--- src/rtl/gcm_pkg.sv ---
// Shared types for the GCM result scroller: big-endian block/word types and window selection.
package gcm_pkg;

   typedef logic [0:127] block_t;
   typedef logic [0:15]  disp_word_t;

   localparam int unsigned NUM_WINDOWS = 16;

   typedef logic [0:$clog2(NUM_WINDOWS)-1] window_t;

   typedef enum logic {
      WAIT   = 1'b0,
      SCROLL = 1'b1
   } scroll_state_t;

   // Window MSB picks tag over cipher text; low bits pick the 16-bit word, MSB-first.
   function automatic disp_word_t window_word(input block_t ct, input block_t tag,
                                              input window_t w);
      logic [6:0] base;
      base = {w[1:3], 4'b0000};
      return w[0] ? tag[base +: 16] : ct[base +: 16];
   endfunction

endpackage

--- src/rtl/step_timer.sv ---
// Auto-scroll interval counter: counts while enabled, ticks on its last count.
module step_timer #(
   parameter int unsigned STEP_CYCLES = 25_000_000
) (
   input  logic clk_i,
   input  logic rst_ni,
   input  logic enable_i,
   input  logic clear_i,
   output logic tick_o
);

   localparam int unsigned CntW = $clog2(STEP_CYCLES);
   localparam logic [CntW-1:0] LastCnt = CntW'(STEP_CYCLES - 1);

   logic [CntW-1:0] count_q, count_d;

   always_comb begin
      count_d = count_q;
      if (clear_i || !enable_i) begin
         count_d = '0;
      end else if (count_q == LastCnt) begin
         count_d = '0;
      end else begin
         count_d = count_q + CntW'(1);
      end
   end

   assign tick_o = enable_i && (count_q == LastCnt);

   always_ff @(posedge clk_i) begin
      if (!rst_ni) begin
         count_q <= '0;
      end else begin
         count_q <= count_d;
      end
   end

endmodule

--- src/rtl/gcm_result_scroller.sv ---
// Holds the first cipher text/tag of a GCM instance and scrolls it as 16-bit display windows.
module gcm_result_scroller
   import gcm_pkg::*;
#(
   parameter int unsigned STEP_CYCLES = 25_000_000
) (
   input  logic       clk,
   input  logic       i_reset_n,
   input  logic       i_new_instance,
   input  block_t     i_cipher_text,
   input  block_t     i_tag,
   input  logic       i_tag_ready,
   input  logic       i_step,
   input  logic       i_auto,
   output disp_word_t o_x,
   output logic       o_valid,
   output window_t    o_window,
   output logic       o_sel
);

   scroll_state_t state_q, state_d;
   window_t       window_q, window_d;
   disp_word_t    x_q, x_d;
   logic          valid_q, valid_d;
   block_t        ct_q, ct_d;
   block_t        tag_q, tag_d;
   logic          advance;
   logic          tick;
   logic          timer_clear;

   assign timer_clear = advance || i_new_instance || (state_q != SCROLL);

   step_timer #(
      .STEP_CYCLES(STEP_CYCLES)
   ) u_step_timer (
      .clk_i   (clk),
      .rst_ni  (i_reset_n),
      .enable_i(i_auto),
      .clear_i (timer_clear),
      .tick_o  (tick)
   );

   always_comb begin
      state_d  = state_q;
      window_d = window_q;
      x_d      = x_q;
      valid_d  = valid_q;
      ct_d     = ct_q;
      tag_d    = tag_q;
      advance  = 1'b0;
      // A new instance blanks the display but keeps the old capture in place.
      if (i_new_instance) begin
         state_d  = WAIT;
         window_d = '0;
         x_d      = '0;
         valid_d  = 1'b0;
      end else begin
         unique case (state_q)
            WAIT: begin
               if (i_tag_ready) begin
                  ct_d     = i_cipher_text;
                  tag_d    = i_tag;
                  window_d = '0;
                  x_d      = window_word(i_cipher_text, i_tag, '0);
                  valid_d  = 1'b1;
                  state_d  = SCROLL;
               end
            end
            SCROLL: begin
               advance = i_step || tick;
               if (advance) begin
                  window_d = window_q + 4'd1;
                  x_d      = window_word(ct_q, tag_q, window_d);
               end
            end
         endcase
      end
   end

   always_ff @(posedge clk) begin
      if (!i_reset_n) begin
         state_q  <= WAIT;
         window_q <= '0;
         x_q      <= '0;
         valid_q  <= 1'b0;
         ct_q     <= '0;
         tag_q    <= '0;
      end else begin
         state_q  <= state_d;
         window_q <= window_d;
         x_q      <= x_d;
         valid_q  <= valid_d;
         ct_q     <= ct_d;
         tag_q    <= tag_d;
      end
   end

   assign o_x      = x_q;
   assign o_valid  = valid_q;
   assign o_window = window_q;
   assign o_sel    = window_q[0];

endmodule

--- config.mk ---
export PLATFORM = ihp-sg13g2
export DESIGN_NAME = gcm_result_scroller
export DESIGN_NICKNAME = d
export VERILOG_FILES = /design/src/rtl/gcm_pkg.sv /design/src/rtl/step_timer.sv /design/src/rtl/gcm_result_scroller.sv
export SDC_FILE = /design/constraint.sdc
export NUM_CORES = 1
export LEC_CHECK = 0
export BUFFER_PORTS_ARGS = -buffer_cell sg13g2_buf_2
export CAP_MARGIN = 20
export CORE_MARGIN = 20
export CORE_UTILIZATION = 57
export CTS_CLUSTER_DIAMETER = 80
export CTS_CLUSTER_SIZE = 5
export DETAILED_ROUTE_END_ITERATION = 12
export PLACE_DENSITY = 0.85
export SLEW_MARGIN = 40
export SYNTH_ARGS = -nofsm -noshare
export SYNTH_HDL_FRONTEND = slang
export SYNTH_SLANG_ARGS = --single-unit
export TNS_END_PERCENT = 1
--- constraint.sdc ---
create_clock -name clk -period 1.6 [get_ports clk]
set_input_delay 0.32 -clock clk [delete_from_list [all_inputs] [get_ports clk]]
set_output_delay 0.32 -clock clk [all_outputs]
set_load 0.05 [all_outputs]
Word level (Yosys, flattened, before mapping) --
Index checks and enable logic that the tools add are counted.
Word-level totals: register bits 303, latch bits 0, memory bits (writable) 0, ROM bits 0, input bits 262, output and inout port bits 22, word-level logic and storage cells 40, memories 0
Cells by class: add/sub/neg operators 2, multiply operators 0, divide/modulo/power cells 0, magnitude comparators 0, eq/ne operators 3, shifts and indexed selects 2, muxes and demuxes 11, bitwise logic cells 4, reduce and logical (&&, ||, !) cells 11
Operator list (number):
- 128-bit by 8-bit indexed part select with 129-bit output | 2
- 16-bit two-way mux | 3
- 16-bit case mux with 2 select lines | 1
- 25-bit by 1-bit adder with 25-bit output, second input constant | 1
- 25-bit equality test, second input constant | 1
- 4-bit two-way mux | 2
- 7-bit NOT with 8-bit output | 1
- 4-bit case mux with 2 select lines | 1
- 4-bit by 1-bit adder with 4-bit output, second input constant | 1
- 1-bit logical OR | 4
- 1-bit two-way mux | 4
- 2-bit AND reduction | 2
- 1-bit NOT | 3
- 3-bit AND reduction | 1
- 3-bit OR reduction | 1
- 2-bit by 1-bit != test with 1-bit output, second input constant | 1
- 2-bit != test, second input constant | 1
- 2-bit OR reduction | 1
- 1-bit logical AND | 1
- 1-bit logical NOT | 1

Longest topological paths before layout --
Gate-level depths: netlist (run 1).
depth in word-level cells 9, depth in mapped cells 11

Modules after synthesis --
Synthesis (run 1) repeated with hierarchy kept, for this count alone.
Unflattened totals: cells, all modules 1469, area total of the unflattened synthesis 29292.2 um^2
Modules (own cells, without submodules):
- gcm_result_scroller | times used 1, cells an instance 1322, area an instance 26703.1 um^2, seq. area each 13618.9 um^2
- step_timer | times used 1, cells an instance 147, area an instance 2589.1 um^2, seq. area each 1224.7 um^2

Worst setup path after synthesis (run 1) --
No wires, ideal clock.
kind reg2reg, from register window_q[0], in the netlist o_window[0], to register x_q[6], in the netlist o_x[6], library setup time 0.119 ns, arrival time 1.501 ns, required time 1.481 ns, slack -0.020 ns, stages on the path, launching flop included 11, clock period less this slack 1.620 ns, cell sequence dfrbpq_1 -> buf_4 -> and2_1 -> buf_2 -> xnor2_1 -> buf_1 -> buf_2 -> mux2_1 -> a221oi_1 -> nand4_1 -> nor2b_1
Between the ends: cells in the longest elaborated chain, start to end 6, elaborated cells between the ends (all ways) 7
RTL lines:
- from (decl) | line gcm_result_scroller.sv:22 | window_t window_q, window_d;
- from (signal assigned) | line gcm_result_scroller.sv:90 | window_q <= window_d;
- 4-bit by 1-bit adder with 4-bit output (*) | line gcm_result_scroller.sv:72 | window_d = window_q + 4'd1;
- 7-bit NOT with 8-bit output (implied by the code) | line gcm_pkg.sv:21 | return w[0] ? tag[base +: 16] : ct[base +: 16];
- 128-bit by 8-bit indexed part select with 129-bit output | line gcm_pkg.sv:21
- 16-bit two-way mux (*) | line gcm_pkg.sv:21
- 16-bit two-way mux (*) | line gcm_result_scroller.sv:71 | if (advance) begin
- 16-bit case mux with 2 select lines (*) | line gcm_result_scroller.sv:58 | unique case (state_q)
- to (signal assigned) | line gcm_result_scroller.sv:84 | x_q <= '0;
- to (signal assigned) | line gcm_result_scroller.sv:91 | x_q <= x_d;
- to (decl) | line gcm_result_scroller.sv:23 | disp_word_t x_q, x_d;
Every way passes the cells marked *; elsewhere a longest branch is shown, timed or not. The select of a mux whose other input is x is not followed. A chain may end at the register's enable or synchronous reset.

Worst setup path after layout (run 1) --
from register window_q[1], in the netlist o_window[1], to register x_q[14], in the netlist o_x[14]
Same word-level chain as after synthesis.

==> results of run 1 <==
## synthesized netlist by cell type
library cell	count	share of area, %
mux2_1	321	20
dfrbpq_1	303	50
and2_1	270	8.2
o21ai_1	77	2.3
buf_2	66	2.0
nor2_1	66	1.6
buf_1	64	1.6
a21oi_1	47	1.4
nand2_1	43	1.0
nand3_1	28	0.85
nand2b_1	26	0.79
nor3_1	25	0.76
a221oi_1	24	1.2
or2_1	23	0.70
nand4_1	21	0.77
a22oi_1	17	0.62
inv_1	16	0.29
xnor2_1	15	0.73
nor2b_1	14	0.43
xor2_1	14	0.68
buf_4	10	0.49
mux4_1	10	1.3
and4_1	9	0.44
nand3b_1	9	0.38
buf_8	8	0.63
or3_1	8	0.34
a21o_1	6	0.26
and3_1	5	0.21
nor4_1	5	0.18
nor4_2	2	0.15
a21oi_2	1	0.049
inv_2	1	0.024
nor2_2	1	0.037
or4_1	1	0.049
tiehi	1	0.024
## report_power, final
part           switching [uW]  internal (uW)  total [uW]
sequential                140          10700       10800
combinational             658            748        1410
clock                    2880           7310       10200
## cell type report
class                      count  area [um^2]
clock buffer                  84         3670
clock inverter                 1         7.26
fill                        1904        12200
inverter                      17         94.3
multi-input combinational   1088        13500
sequential                   303        14800
tie                          303         2200
timing repair buffer         489         4380
## through the flow
step	area (um^2)	hold slack [ns]
2_1_floorplan	32000	0.307
3_3_place_gp	34900	0.284
3_5_place_dp	34900	0.300
4_1_cts	38600	0.126
5_1_grt	38700	0.127
6_report	38700	0.152
## registers in the layout (all words and copies together) (netlist names)
register              count
ct_q                    128
o_valid                   1
state_q                   1
o_x                      16
o_window                  4
tag_q                   128
u_step_timer.count_q     25
## routing by layer
metal   vias to the layer above  part of all wire (%)  GRT usage [%]
Metal3                      646                    43           21.1
Metal4                       23                   6.8           1.11
Metal5                        -                  0.20              0
Metal1                     6774                     -              -
Metal2                     6336                    50           33.4
## worst max-delay path: stages, from the launching register on
cell and delay, ns:
dfrbpq_1 0.24, and2_1 0.17, xnor2_1 0.23, buf_8 0.16, mux4_1 0.32, a221oi_1 0.19, a21oi_1 0.11
## logic make-up after synthesis
| kind of cell | Yosys count | synth area share, % |
|---|---|---|
| other | 1 | 0.0244 |
| flip-flops | 303 | 49.9 |
| buffers and inverters | 165 | 5.01 |
| AO/OA/AOI/OAI | 172 | 5.87 |
| AND/OR/NAND/NOR | 556 | 17.0 |
| XOR/XNOR | 29 | 1.41 |
| multiplexers | 331 | 20.8 |
## what timing repair did
| action | 4_1_cts | 5_1_grt |
|---|---|---|
| pin swaps | 0 | 6 |
| resized for setup | 2 | 19 |
| setup endpoints to repair | 3 | 29 |
## final timing paths
path	start	end	slack, ns	cells past startpoint
worst min-delay path	i_reset_n	tag_q[40]$_SDFFE_PN0P_	0.15	2
worst min register to register	u_step_timer.count_q[0]$_SDFF_PP0_	u_step_timer.count_q[0]$_SDFF_PP0_	0.31	1
worst max-delay path	o_window[1]$_SDFFE_PP0P_	o_x[14]$_SDFFE_PP0P_	0.03	6
worst max register to register	o_window[1]$_SDFFE_PP0P_	o_x[14]$_SDFFE_PP0P_	0.03	6
==> impl_metrics.ini, run 1 <==
[clock_tree]
cts_root_buffer = buf_8
cts_buffer_depth = 3
insertion_delay_ns = 0.39
postCtsHoldBufs = 0
cts_setup_buffers = 0
clkTransAtPathRegs_ns = 0.02
cts_buffers = 78
cts.sinks = 303
htreeDepth = 4
tritoncts = built

[grt]
grt_pass1_vias = 14000
grt-ovfl-total = 0
grt_antenna_before_repair = 0
grt_max_degree = 17
grtUsageTotal_pct = 13.6
grt_pass1_wl_um = 111000

[floorplanning]
die-area_um2 = 72100
core_um2 = 50800
io-pin-count = 284
rows = 59
dieWidth_um = 269
start_util_pct = 58.6
dieHeight_um = 269
tap_cells = 0

[routing]
drtIter0Drc = 961
wirelength_um = 76500
ant_nets = 0
metal3WireLength_um = 33100
via_count = 13800
viasPerCell = 6.03
routedWlPerCell_um = 33.5
metal4_length_um = 5220
wl_metal2_um = 38000
drcViolationCount = 0
dr.pass1.iters = 5

[min_path]
min_path_type = input port to flip-flop

[cells_and_area]
fin_cells = 2285
syn2layout_area_growth_pct = 29.9
mostFrequentLayoutCells = 332 x buf_2, 321 x mux2_1, 303 x tiehi
diodes = 0
layout_commonest_cell = buf_2
fin_util_pct = 76.0
drive_gt1_share_pct = 19.5
fin_nets = 2542

[run_status]
outcome = finished with violations
violations = max-fanout violations

[run]
drv_cap = 0

[sta]
setup-violations-final = 0
fmax_ghz = 0.636
tns_ns = 0
final.setup.worst_slack_ns = 0.0287
drv_fanout = 1
rsz0062_at_grt = yes
hold_violations = 0
min_period_ns = 1.57
slew_viol_final = 0
worst_pin_slew_ns = 0.351
skew_ns = 0.00520
relSlewSlack_pct = 86.0
finalCritPeriodShare_pct = 98.2

[synth]
synthCells = 1557
ys_seq_area_share_pct = 49.9
yosys_warnings = 1
ys_ff_latch = 303
syn_area_um2 = 29800
synth_cell_types = 35
synth.avg_cell_area_um2 = 19.1

[placed_design]
placed_cells = 2200
numPortBuffers = 283
place_ws_ns = -0.00182
gp_congestion = 0.576
dp.final_hpwl_um = 60300

[power_and_ir_drop]
power_uw = 22400
ir_worst_vdd_mv = 16.0
p_per_area_nw_per_um2 = 580
leakage_uw = 1.10

[setup_path]
cp_max_fo = 8
worstPathArrival_ns = 1.83
end_kind = flip-flop
cp-start-kind = flip-flop
path_class = flip-flop to flip-flop
required_ns = 1.85
Power figures use the tool's default switching activity.
==> inputs of run 2 (changes only) <==
REMOVE_ABC_BUFFERS = 1   (was unset)
==> run 2 against run 1 <==
  * The run still ends with max-fanout violations unresolved
  * Cell count up 1.1%
  * Global-route usage decreased by 0.24 points
  * Count of clock-buffer cells in the layout decreased by 3
  * Hold slack improved by 0.020 ns
  * Setup slack worse by 0.013 ns
  * Maximum frequency down 0.83%
  * Via count rose by 0.61%
  * Final area grew 0.63%
  * Critical path depth grew 2
  * Power fell by 0.16%
  * Largest cell class unchanged
==> impl_metrics.ini, run 2 (same netlist as run 1, synthesis figures left out) <==
[floorplanning]
dieHeight_um = 269
start_util_pct = 58.6
tap_cells = 0
io-pin-count = 284
rows = 59
dieWidth_um = 269
die-area_um2 = 72100
core_um2 = 50800

[setup_path]
timing.critical_path.mode_cell = o21ai_1
cp-start-kind = flip-flop
end_kind = flip-flop
crit_slowest_cell = dfrbpq_1
cp_max_fo = 8
worstPathArrival_ns = 1.84
cpPeakStageDelay_ns = 0.23
critPathTopFamily = compound AO/OA/AOI/OAI gates
path_class = flip-flop to flip-flop
required_ns = 1.86
worst-path-buf-inv = 2
worstPathCellList = and3_1 -> xnor2_1 -> buf_8 -> buf_4 -> mux2_1 -> o21ai_1 -> o21ai_1 -> a21oi_1

[placed_design]
dp.final_hpwl_um = 58400
place_ws_ns = -0.00296
gp_congestion = 0.571
numPortBuffers = 283

[cells_and_area]
fin_nets = 2569
drive_gt1_share_pct = 19.7
layout_commonest_cell = buf_2
mostFrequentLayoutCells = 330 x buf_2, 321 x mux2_1, 303 x tiehi
syn2layout_area_growth_pct = 30.7
diodes = 0
top_regs = ct_q: 128 flops, tag_q: 128 flops, u_step_timer.count_q: 25 flops

[min_path]
min_path_type = input port to flip-flop

[sta]
finalCritPeriodShare_pct = 99.0
fin_hold_ws_ns = 0.172
fmax_ghz = 0.631
final.setup.worst_slack_ns = 0.0156
relSlewSlack_pct = 85.5
min_period_ns = 1.58
hold_violations = 0
worst_pin_slew_ns = 0.364
setup-violations-final = 0
drv_fanout = 1
slew_viol_final = 0
rsz0062_at_grt = yes
skew_ns = 0.00646

[clock_tree]
cts_root_buffer = buf_8
postCtsHoldBufs = 0
insertion_delay_ns = 0.39
cts_buffers = 78
cts_buffer_depth = 3
cts.sinks = 303
clkTransAtPathRegs_ns = 0.02
htreeDepth = 4
tritoncts = built

[power_and_ir_drop]
p_sw_uw = 3640
p_int_uw = 18700
swShare_pct = 16.3
ir_worst_vdd_mv = 14.7
p_clk_share_pct = 45.3
p_per_area_nw_per_um2 = 575
power_frac_comb_pct = 6.3
leakage_uw = 1.08
power.share.sequential_pct = 48.3

[run]
drv_cap = 0

[grt]
grt_pass1_wl_um = 109000
grt_antenna_before_repair = 0
grt-ovfl-total = 0
grt_pass1_vias = 14000
grt_max_degree = 17
grtUsageTotal_pct = 13.3

[routing]
viasPerCell = 6.00
drtIter0Drc = 970
routedWlPerCell_um = 32.6
ant_nets = 0
drcViolationCount = 0
dr.pass1.iters = 5
wirelength_um = 75300
via_count = 13900

[run_status]
violations = max-fanout violations
outcome = finished with violations
==> run 2: cell types whose count changed in the layout (fill, tap and decap cells not counted), moves of 2 or more <==
cell / delta
buf_4: +10
dfrbpq_2: +2
buf_2: -2
dfrbpq_1: -2
buf_1: +16
==> run 2: metal layers <==
| layer | vias up | global-route usage [%] | wire length (um) |
|---|---|---|---|
| Metal1 | 6831 | - | - |
| Metal3 | 670 | 19.7 | 31000 |
| Metal5 | - | 0.0285 | 126 |
| Metal4 | 18 | 1.18 | 5540 |
| Metal2 | 6344 | 33.9 | 38600 |
==> run 2: layout make-up <==
type	count	area [um^2]
Fill cell	1920	11900
Tie cell	303	2200
Inverter	17	94.3
Sequential cell	303	14900
Clock inverter	1	7.26
Multi-Input combinational cell	1088	13500
Timing Repair Buffer	516	4640
Clock buffer	81	3650
==> run 2: what timing repair did <==
| item | CTS | global route |
|---|---|---|
| gates resized for setup | 6 | 25 |
| hold endpoints to repair | 0 | 0 |
| pin swaps | 1 | 7 |
| setup buffers | 0 | 5 |
| endpoints found under the setup margin | 4 | 147 |
==> run 2: power by group through the flow <==
stage	logic [uW]	clock network [uW]	registers, uW
6_report	1420	10100	10800
3_3_place_gp	1320	0	10900
3_5_place_dp	1360	0	10900
2_1_floorplan	1420	0	10900
5_1_grt	1520	10400	10800
4_1_cts	1380	10100	10800
==> run 2: per-stage QoR <==
step	util [%]	instance area, um^2	TNS [ns]	total power, uW	instances
3_5_place_dp	69.1	35100	-0.00296	12200	2222
3_3_place_gp	69.1	35100	0	12200	2222
6_report	76.5	38900	0	22400	2309
5_1_grt	76.5	38900	-0.200	22800	2309
2_1_floorplan	-	30600	-2061.29	12300	1711
4_1_cts	76.3	38800	-0.00201	22300	2304
==> run 2: path summary, 6_finish.rpt <==
check | slack [ns] | start | end | cells past startpoint
worst min-delay path | 0.17 | i_auto | u_step_timer.count_q[5]$_SDFF_PP0_ | 3
worst min register to register | 0.34 | o_valid$_SDFFE_PP0P_ | o_valid$_SDFFE_PP0P_ | 2
worst max register to register | 0.02 | o_window[2]$_SDFFE_PP0P_ | o_x[14]$_SDFFE_PP0P_ | 8
worst max-delay path | 0.02 | o_window[2]$_SDFFE_PP0P_ | o_x[14]$_SDFFE_PP0P_ | 8
==> run 2: worst register-to-register path: cells and delay by family (launching register included) <==
family | cells | stage delay, ns
xor gates and xnor gates | 1 | 0.16
muxes | 1 | 0.17
buffers and inverters | 2 | 0.28
AOI/OAI and AO/OA | 3 | 0.46
DFF | 1 | 0.23
and+or+nand+nor | 1 | 0.16
==> inputs of run 3 (changes only) <==
PLACE_DENSITY = 0.9   (was 0.85)
TNS_END_PERCENT = 20   (was 1)
==> run 3 against run 2 <==
  * The run still ends with max-fanout violations unresolved
  * Setup slack improved by 0.030 ns
  * Maximum frequency increased by 1.9%
  * Clock power about the same
  * Final area about the same
  * Die area unchanged
  * Critical endpoint is now u_step_timer.count_q[20]$_SDFF_PP0_
  * Sequential cell count unchanged
  * Cell count unchanged
  * Power increased by 0.41%
  * Utilization increased by 0.075 points
  * Via count increased by 4.7%
  * Sequential share of layout area about the same
==> impl_metrics.ini, run 3 (same netlist as run 1, synthesis figures left out) <==
[run_status]
outcome = finished with violations
violations = max-fanout violations

[clock_tree]
cts_buffers = 78
tritoncts = built
cts_root_buffer = buf_8
clkTransAtPathRegs_ns = 0.02
insertion_delay_ns = 0.39
postCtsHoldBufs = 0
cts_buffer_depth = 3
htreeDepth = 4
cts.sinks = 303

[setup_path]
worstPathCellList = nor4_2 -> nand4_1 -> buf_1 -> nor4_1 -> or2_1 -> buf_1 -> nor2_1
required_ns = 1.86
worstPathArrival_ns = 1.81
end_kind = flip-flop
critPathTopFamily = simple AND/OR/NAND/NOR gates
path_class = flip-flop to flip-flop
cp-start-kind = flip-flop
worst-path-buf-inv = 2
crit_slowest_cell = nor4_1
cpPeakStageDelay_ns = 0.26
timing.critical_path.mode_cell = buf_1
cp_max_fo = 8

[grt]
grt-ovfl-total = 0
grt_pass1_wl_um = 116000
grt_antenna_before_repair = 0
grtUsageTotal_pct = 14.1
grt_max_degree = 17
grt_pass1_vias = 14400

[cells_and_area]
syn2layout_area_growth_pct = 30.8
diodes = 0
top_regs = ct_q: 128 flops, tag_q: 128 flops, u_step_timer.count_q: 25 flops
fin_nets = 2569
mostFrequentLayoutCells = 326 x buf_2, 321 x mux2_1, 303 x tiehi
fillers = 1825
layout_commonest_cell = buf_2
drive_gt1_share_pct = 19.8
design_area_um2 = 38900
multi_input_area_um2 = 13500
seq_area_um2 = 14900

[sta]
min_period_ns = 1.55
finalCritPeriodShare_pct = 97.1
slew_viol_final = 0
fmax_ghz = 0.643
worst_pin_slew_ns = 0.449
fin_hold_ws_ns = 0.171
tns_ns = 0
skew_ns = 0.00656
setup-violations-final = 0
hold_violations = 0
relSlewSlack_pct = 82.1
drv_fanout = 1
rsz0062_at_grt = yes

[power_and_ir_drop]
p_int_uw = 18700
power.share.sequential_pct = 48.1
ir_worst_vdd_mv = 14.4
p_sw_uw = 3740
leakage_uw = 1.10
p_per_area_nw_per_um2 = 577
swShare_pct = 16.6
p_clk_share_pct = 45.5
power_frac_comb_pct = 6.4

[run]
drv_cap = 0

[placed_design]
placed_area_um2 = 35100
numPortBuffers = 283
gp_congestion = 0.578
dp.final_hpwl_um = 58700

[floorplanning]
rows = 59
dieHeight_um = 269
core_um2 = 50800
dieWidth_um = 269
tap_cells = 0
io-pin-count = 284
die-area_um2 = 72100
start_util_pct = 58.6

[min_path]
min_path_type = input port to flip-flop

[routing]
viasPerCell = 6.29
routedWlPerCell_um = 34.4
via_count = 14500
dr.pass1.iters = 4
drtIter0Drc = 1194
drcViolationCount = 0
ant_nets = 0
wirelength_um = 79400
==> run 3: cell count changes in the layout (fill, tap and decap cells not counted), moves of 2 or more <==
cell | before | now
buf_1 | 160 | 162
buf_2 | 330 | 326
dfrbpq_2 | 4 | 7
dfrbpq_1 | 299 | 296
==> run 3: per-layer routing <==
layer / track usage, % / wire, um / up-vias
Metal2: 36.9 / 41000 / 6791
Metal1: - / - / 6832
Metal3: 20.2 / 31800 / 885
Metal5: 0 / 42 / -
Metal4: 1.17 / 6560 / 6
==> run 3: what timing repair did <==
action,in CTS,in global routing
pin swaps,0,11
hold endpoints to repair,0,0
setup buffers,0,9
gates resized for setup,13,28
endpoints found under the setup margin,17,37
==> run 3: metrics by stage <==
stage | util (%) | total power (uW) | cells | setup slack, ns
4_1_cts | 76.3 | 22400 | 2300 | 0.00119
2_1_floorplan | - | 12300 | 1711 | -7.91
3_3_place_gp | 69.0 | 12200 | 2216 | 0.0583
5_1_grt | 76.6 | 22900 | 2309 | -0.0360
3_5_place_dp | 69.0 | 12200 | 2218 | -0.173
6_report | 76.6 | 22500 | 2309 | 0.0458
==> run 3: path summary, 6_finish.rpt <==
check / startpoint / endpoint / slack [ns] / cells past startpoint
worst min-delay path: i_auto / u_step_timer.count_q[4]$_SDFF_PP0_ / 0.17 / 3
worst max register to register: u_step_timer.count_q[7]$_SDFF_PP0_ / u_step_timer.count_q[20]$_SDFF_PP0_ / 0.05 / 7
worst max-delay path: u_step_timer.count_q[7]$_SDFF_PP0_ / u_step_timer.count_q[20]$_SDFF_PP0_ / 0.05 / 7
worst min register to register: o_valid$_SDFFE_PP0P_ / o_valid$_SDFFE_PP0P_ / 0.31 / 2
==> run 3: final cells by class <==
| type | count | share of cell area, % |
|---|---|---|
| tie | 303 | 5.65 |
| clock inverter | 1 | 0.0186 |
| sequential | 303 | 38.1 |
| inverter | 17 | 0.242 |
| multi-input combinational | 1088 | 34.6 |
| timing repair buffer | 516 | 12.0 |
| clock buffer | 81 | 9.38 |
==> run 3: worst min-delay path, delay by kind of cell <==
kind                   cells  cell delay, ns
buffers and inverters      1            0.07
AND/OR/NAND/NOR            2            0.14
==> run 3: power groups by stage <==
stage	clock network [uW]	logic (uW)	registers [uW]
2_1_floorplan	0	1420	10900
3_3_place_gp	0	1300	10900
3_5_place_dp	0	1350	10900
4_1_cts	10200	1390	10800
5_1_grt	10500	1540	10800
6_report	10200	1430	10800
